===== config.mk =====
export PLATFORM = ihp-sg13g2
export DESIGN_NAME = adc_frame_buffer
export DESIGN_NICKNAME = d
export VERILOG_FILES = /design/src/rtl/adc_frame_buffer.sv
export SDC_FILE = /design/constraint.sdc
export NUM_CORES = 2
export LEC_CHECK = 0
export ABC_AREA = 1
export BUFFER_PORTS_ARGS = -buffer_cell sg13g2_buf_2
export CORE_MARGIN = 24
export CORE_UTILIZATION = 62
export CTS_CLUSTER_SIZE = 4
export DETAILED_ROUTE_END_ITERATION = 8
export PLACE_DENSITY_LB_ADDON = 0.25
export SLEW_MARGIN = 20
export SYNTH_ARGS = -nofsm -noshare
export SYNTH_HDL_FRONTEND = slang
export SYNTH_SLANG_ARGS = --single-unit

===== constraint.sdc =====
create_clock -name clk -period 1.8 [get_ports clk]
set_input_delay 0 -clock clk [delete_from_list [all_inputs] [get_ports clk]]
set_output_delay 0 -clock clk [all_outputs]
set_load 0.02 [all_outputs]

===== src/rtl/adc_frame_buffer.sv =====
// Frame-aligned FIFO after the ADC: writes frames, releases them only once committed (FWFT output, 1 cycle from last sample to tvalid).
// Input is never stalled; on full the partial frame is rolled back and the rest of that frame discarded, output honours tready.
module adc_frame_buffer #(
   parameter int WIDTH     = 32,
   parameter int FRAME_LEN = 64,
   parameter int DEPTH     = 128,
   parameter int CNT_W     = 16
) (
   input  logic             clk,
   input  logic             rst,
   input  logic             s_axis_tvalid,
   input  logic [WIDTH-1:0] s_axis_tdata,
   output logic             s_axis_tready,
   output logic             m_axis_tvalid,
   output logic [WIDTH-1:0] m_axis_tdata,
   output logic             m_axis_tlast,
   input  logic             m_axis_tready,
   input  logic             clr_ovf,
   output logic             ovf,
   output logic [CNT_W-1:0] drop_cnt
);
   localparam int AW = $clog2(DEPTH);
   localparam int IW = $clog2(FRAME_LEN);
   localparam logic [0:0]    ST_FILL    = 1'b0;
   localparam logic [0:0]    ST_DISCARD = 1'b1;
   localparam logic [AW:0]   DEPTH_C    = (AW+1)'(DEPTH);
   localparam logic [AW:0]   PTR_ONE    = (AW+1)'(1);
   localparam logic [IW-1:0] IDX_LAST   = IW'(FRAME_LEN - 1);
   localparam logic [IW-1:0] IDX_ONE    = IW'(1);
   localparam logic [CNT_W-1:0] CNT_ONE = CNT_W'(1);

   logic [WIDTH-1:0] mem [DEPTH];

   logic [AW:0]      wr_q, wr_d, commit_q, commit_d, rd_q, rd_d;
   logic [IW-1:0]    in_idx_q, in_idx_d, out_idx_q, out_idx_d;
   logic [0:0]       state_q, state_d;
   logic             ovf_q, ovf_d;
   logic [CNT_W-1:0] drop_q, drop_d;

   logic [AW:0] occ;
   logic        full, beat, in_last, out_last, rd_fire, mem_we, ovf_ev;

   assign s_axis_tready = rst;
   assign beat          = s_axis_tvalid & s_axis_tready;
   assign occ           = wr_q - rd_q;
   assign full          = (occ == DEPTH_C);
   assign in_last       = (in_idx_q == IDX_LAST);
   assign out_last      = (out_idx_q == IDX_LAST);

   // Only committed data is visible, so a rollback never retracts a presented beat.
   assign m_axis_tvalid = (rd_q != commit_q);
   assign m_axis_tdata  = mem[rd_q[AW-1:0]];
   assign m_axis_tlast  = m_axis_tvalid & out_last;
   assign rd_fire       = m_axis_tvalid & m_axis_tready;

   assign ovf      = ovf_q;
   assign drop_cnt = drop_q;

   always_comb begin
      wr_d      = wr_q;
      commit_d  = commit_q;
      rd_d      = rd_q;
      in_idx_d  = in_idx_q;
      out_idx_d = out_idx_q;
      state_d   = state_q;
      ovf_d     = ovf_q;
      drop_d    = drop_q;
      mem_we    = 1'b0;
      ovf_ev    = 1'b0;

      if (rd_fire) begin
         rd_d      = rd_q + PTR_ONE;
         out_idx_d = out_last ? '0 : out_idx_q + IDX_ONE;
      end

      if (beat) begin
         in_idx_d = in_last ? '0 : in_idx_q + IDX_ONE;
         if (state_q == ST_FILL) begin
            if (!full) begin
               mem_we = 1'b1;
               wr_d   = wr_q + PTR_ONE;
               if (in_last) commit_d = wr_q + PTR_ONE;
            end else begin
               wr_d   = commit_q;
               ovf_ev = 1'b1;
               if (drop_q != '1) drop_d = drop_q + CNT_ONE;
               if (!in_last) state_d = ST_DISCARD;
            end
         end else if (in_last) begin
            state_d = ST_FILL;
         end
      end

      // A fresh overflow beats a simultaneous clear.
      if (ovf_ev)       ovf_d = 1'b1;
      else if (clr_ovf) ovf_d = 1'b0;
   end

   always_ff @(posedge clk or negedge rst) begin
      if (!rst) begin
         wr_q      <= '0;
         commit_q  <= '0;
         rd_q      <= '0;
         in_idx_q  <= '0;
         out_idx_q <= '0;
         state_q   <= ST_FILL;
         ovf_q     <= 1'b0;
         drop_q    <= '0;
      end else begin
         wr_q      <= wr_d;
         commit_q  <= commit_d;
         rd_q      <= rd_d;
         in_idx_q  <= in_idx_d;
         out_idx_q <= out_idx_d;
         state_q   <= state_d;
         ovf_q     <= ovf_d;
         drop_q    <= drop_d;
      end
   end

   always_ff @(posedge clk) begin
      if (mem_we) mem[wr_q[AW-1:0]] <= s_axis_tdata;
   end
endmodule


# After elaboration in Yosys (flattened, before gate mapping)
# Memory sizes are Yosys's and may differ from the RTL's.
# Index checks and enable logic that the tools add are counted.
[totals]
elab_cells = 45
ramBits = 4096
regBits = 54
n_memories = 1
out_inout_bits = 52
[op_classes]
n_eq_ne = 5
bitwise = 5
n_mux = 16
addsub = 6
reduce_logical = 4
[mem_list]
columns = ["name", "words", "word_bits", "read_ports", "rd_ports_with_merged_regs", "wr", "line", "text"]
rows = [
  ["mem", 128, 32, 1, 0, 1, "32", "logic [WIDTH-1:0] mem [DEPTH];"],
]
[op_table]
columns = ["op", "n"]
rows = [
  ["adder 16 x 1 -> 16 bit (second input constant)", 1],
  ["adder 8 x 1 -> 8 bit (second input constant)", 2],
  ["!= test 16 bit (second input constant)", 1],
  ["two-way mux 1 bit", 13],
  ["adder 6 x 1 -> 6 bit (second input constant)", 2],
  ["equality test 6 bit (second input constant)", 2],
  ["two-way mux 6 bit", 2],
  ["equality test 8 bit (second input constant)", 1],
  ["two-way mux 8 bit", 1],
  ["!= test 8 bit", 1],
  ["AND reduction 4 bit", 2],
  ["subtractor 8 bit", 1],
  ["bitwise AND 1 bit", 3],
  ["NOT 1 bit", 2],
  ["AND reduction 2 bit", 1],
  ["nonzero test 2 bit", 1],
]

# Longest topological paths before layout
[logic_depth]
ltp_word = 7
mapped_depth = 18

# Worst setup path after synthesis
# No wires, ideal clock.
[synth_path]
kind = "reg-to-reg"
start = "reg drop_q[0] (netlist: drop_cnt[0])"
end = "reg drop_q[11] (netlist: drop_cnt[11])"
synth_period_minus_slack_ps = 1585
n_path_buf = 5
arrival_time_ps = 1463
slack_ps = 215
path_stages_with_launch = 15
required_ps = 1678
cell_sequence = "dfrbpq_1 -> buf_8 -> nand3_1 -> buf_4 -> nor3_2 -> nand3_1 -> nor3_2 -> nand3_1 -> buf_4 -> nor3_2 -> nand3_1 -> buf_4 -> buf_16 -> a21oi_2 -> nor2_2"
[synth_via]
elab_chain_len = 2
elab_cells_between_ends = 3
[synth_lines]
columns = ["item", "line", "text"]
rows = [
  ["start: declaration", "38", "logic [CNT_W-1:0] drop_q, drop_d;"],
  ["start signal: assignment", "117", "drop_q <= drop_d;"],
  ["branches (longest 2 deep; another with adder 16 x 1 -> 16 bit)", "n/a", ""],
]
# Parallel ways; which one is timed is not known.
# A chain may end at the register's enable or synchronous reset.

# Worst setup path in the final report
[layout_path]
start = "reg rd_q[1]"
end = "out m_axis_tdata[28]"
[layout_via]
elab_chain_len = 1
[layout_lines]
columns = ["item", "line", "text"]
rows = [
  ["start: declaration", "34", "logic [AW:0] wr_q, wr_d, commit_q, commit_d, rd_q, rd_d;"],
  ["start signal: assignment", "112", "rd_q <= rd_d;"],
  ["memory (128 x 32 bit)", "n/a", ""],
  ["end: declaration", "15", "output logic [WIDTH-1:0] m_axis_tdata,"],
]
# No other way between the ends.

==> flow_summary.toml <==
[worst_setup_path]
required_ps = 1800
setup.worst_path.start = "rd_q[1]"
ff2ff_setup_slack_ps = -850
r2r-start = "rd_q[1]"
start_kind = "flop"
reg2reg_depth = 18
path_cells = "inv_1, nor2_2, buf_8, buf_16, buf_8, buf_2, nand2_1, nand3_1, a21oi_1, o21ai_1, nand3_1, buf_4, nand3_1, and2_2, buf_8"
worstSetupPathType = "flop to output pin"
cp.arrival_ps = 3440
worstPathMaxFanout = 7
slowest_delay_ps = 680
slowest_stage = "nand3_1"
timing.rr.end = "mem[84][9]"
end_kind = "output pin"

[finish]
fin_nets = 30000
area_growth_pct = 37.4
drive_gt1_frac = 0.154

[hold_path]
holdPathStages = 4
hold_path_end = "mem[17][28]"
min_from = "s_axis_tdata[28]"
hold_class = "primary input to flop"

[pwr]
vdd_drop_max_mv = 46.6
cellLeakagePower_nw = 11100
powerDensity_nw_per_um2 = 763

[cts]
clock_path_buffers = 5
cts-buffers-inserted = 1363
clkTransAtPathRegs_ps = 20
cts_tree = "built"
htree_levels = 8
cts-root-buf = "buf_16"
clk_latency_ps = 590
clkSinkCount = 4150

[floorplan]
die_area_sq_um = 658000
initial_core_util = 0.623
die_w_um = 811
nWellTaps = 0
die_h_um = 811
rows = 201
core_sq_um = 579000
num_io_pins = 89

[run]
max-cap-violations = 0

[yosys]
synth_top_area_frac = 0.563
syn_area_sq_um = 361000
ys.flop_type = "dfrbpq_1"
synth_top_area_cell = "dfrbpq_1"
synth_cells = 22000
ys_ff_latch = 4150
synth_area_per_cell_sq_um = 16.4
yosysUniqueCellTypes = 35
ys_top_cells_by_area = "dfrbpq_1, o21ai_1, a21oi_1"
synthTopCellsByCount = "dfrbpq_1, nand2_1, o21ai_1"
ys_seq_area_frac = 0.563
ys_warn_count = 1
yosysMostFrequentCell = "dfrbpq_1"

[sta]
rsz0062_at_grt = "true"
fmax_mhz = 291
period_share = 1.91
tightest_slew_ps = 1040
final.setup.tns_ps = -2416000
max_slew_margin = 0.584
setup_viol = 4176
finalHoldViolCount = 0
setup_ws_ps = -1640
period_needed_ps = 3440
finClkSkew_ps = 27.9
drv_slew = 0
drv_fanout = 10

[global_route]
antenna_found_initial = 11
grt_pass1_vias = 207000
grt_pass1_wl_um = 1870000
grt_overflow = 0
grt_max_degree = 17
track_usage = 0.250

[detailed_routing]
ant_nets = 0
via_per_inst = 7.85
dr.pass1.iters = 6
drcViolationCount = 0
avgRoutedWirePerCell_um = 48.6
vias = 235000
drt_iter0_markers = 37700
wl_um = 1460000

[status]
violations = "fanout limit, setup timing"
outcome = "finished with violations"

[placement]
place_congestion = 0.547
portBuffers = 88
post-dp-hpwl_um = 757000
pre_cts_ws_ps = -1240
[layout by cell type, fill, tap and decap left out, types with 24 or more instances in the layout]
master | synthesis | layout
dfrbpq_1 | 4150 | 4147
tiehi | 1 | 4096
buf_2 | 572 | 830
inv_1 | 692 | 690
nand2b_1 | 866 | 860
nor2_1 | 1612 | 1602
a21oi_1 | 2883 | 2802
a22oi_1 | 352 | 352
nor3_1 | 104 | 65
buf_16 | 1 | 1605
buf_1 | 899 | 1794
nor3_2 | 7 | 46
a21oi_2 | 2 | 83
o21ai_1 | 3242 | 3242
a221oi_1 | 32 | 32
buf_8 | 370 | 1068
nand3b_1 | 24 | 24
dlygate4sd3_1 | 0 | 65
nor2_2 | 74 | 84
antennanp | 0 | 24
xnor2_1 | 24 | 24
nand2_1 | 3547 | 3491
a21o_1 | 29 | 28
buf_4 | 446 | 793
nand2_2 | 16 | 72
nand3_1 | 1974 | 1974
[cells by family after synthesis]
logic type	count (synthesis)	synth area share
flops	4150	0.563
compound gates	6540	0.167
other cells	1	0.0000201
buf+inv	2988	0.0853
mux	7	0.000352
xor+xnor	36	0.00145
simple gates	8276	0.183
[worst max path at each step]
stage                  endpoint  slack [ps]  depth (start not counted)
2_1_floorplan      drop_cnt[11]         220                         14
3_3_place_gp   m_axis_tdata[16]        -990                         18
3_5_place_dp   m_axis_tdata[19]       -1240                         20
4_1_cts        m_axis_tdata[29]       -1570                         16
5_1_grt        m_axis_tdata[28]       -1750                         15
6_report       m_axis_tdata[28]       -1640                         15
[where the power goes]
group / total, mW / internal [mW] / switching, mW
Sequential: 125 / 125 / 0.507
Combinational: 94.2 / 32.3 / 61.9
Clock: 159 / 113 / 45.9
Total: 378 / 270 / 108
[critical path: cells and delay by family, from the launching register on]
family,cells,cell delay (ps)
flops,1,220
compound gates,2,580
simple gates,6,1190
buf+inv,7,860
[state kept, by name, summed over array words and instances, names as in the netlist]
signal     flops
mem         4096
drop_cnt      16
commit_q       8
rd_q           8
wr_q           8
in_idx_q       6
out_idx_q      6
ovf            1
state_q        1
[layer usage]
| metal | part of all wire | vias up | track usage | routed length, um |
|---|---|---|---|---|
| Metal5 | 0.022 | - | 0.00561 | 31900 |
| Metal4 | 0.24 | 2999 | 0.102 | 346000 |
| Metal3 | 0.36 | 33600 | 0.346 | 527000 |
| Metal2 | 0.38 | 109000 | 0.577 | 552000 |
| Metal1 | - | 89200 | - | - |
[what timing repair did]
item                                     CTS  global route
setup buffers                             32            34
pin swaps                                113           186
resized for setup                        398           344
endpoints found under the setup margin  4177          4176
hold buffers                              63             2
hold endpoints to repair                 573             3
[stage by stage]
stage	power, mW	instances	cell area, sq um	hold slack [ps]	utilization
floorplan	159	26100	391000	81.2	-
global placement	199	28400	426000	143	0.736
detailed placement	200	28400	426000	156	0.736
CTS	361	29900	494000	2.38	0.852
global route	381	30000	496000	-101	0.856
finish	378	30000	496000	201	0.856
[final cells by class]
class / instances / area, sq um
sequential: 4150 / 203000
multi-input combinational: 14900 / 128000
fill: 14400 / 83400
timing repair buffer: 4750 / 67400
clock buffer: 1405 / 63700
tie: 4096 / 29700
inverter: 700 / 3840
antenna: 24 / 131
clock inverter: 1 / 7.26
(Power assumes the default switching activity.)
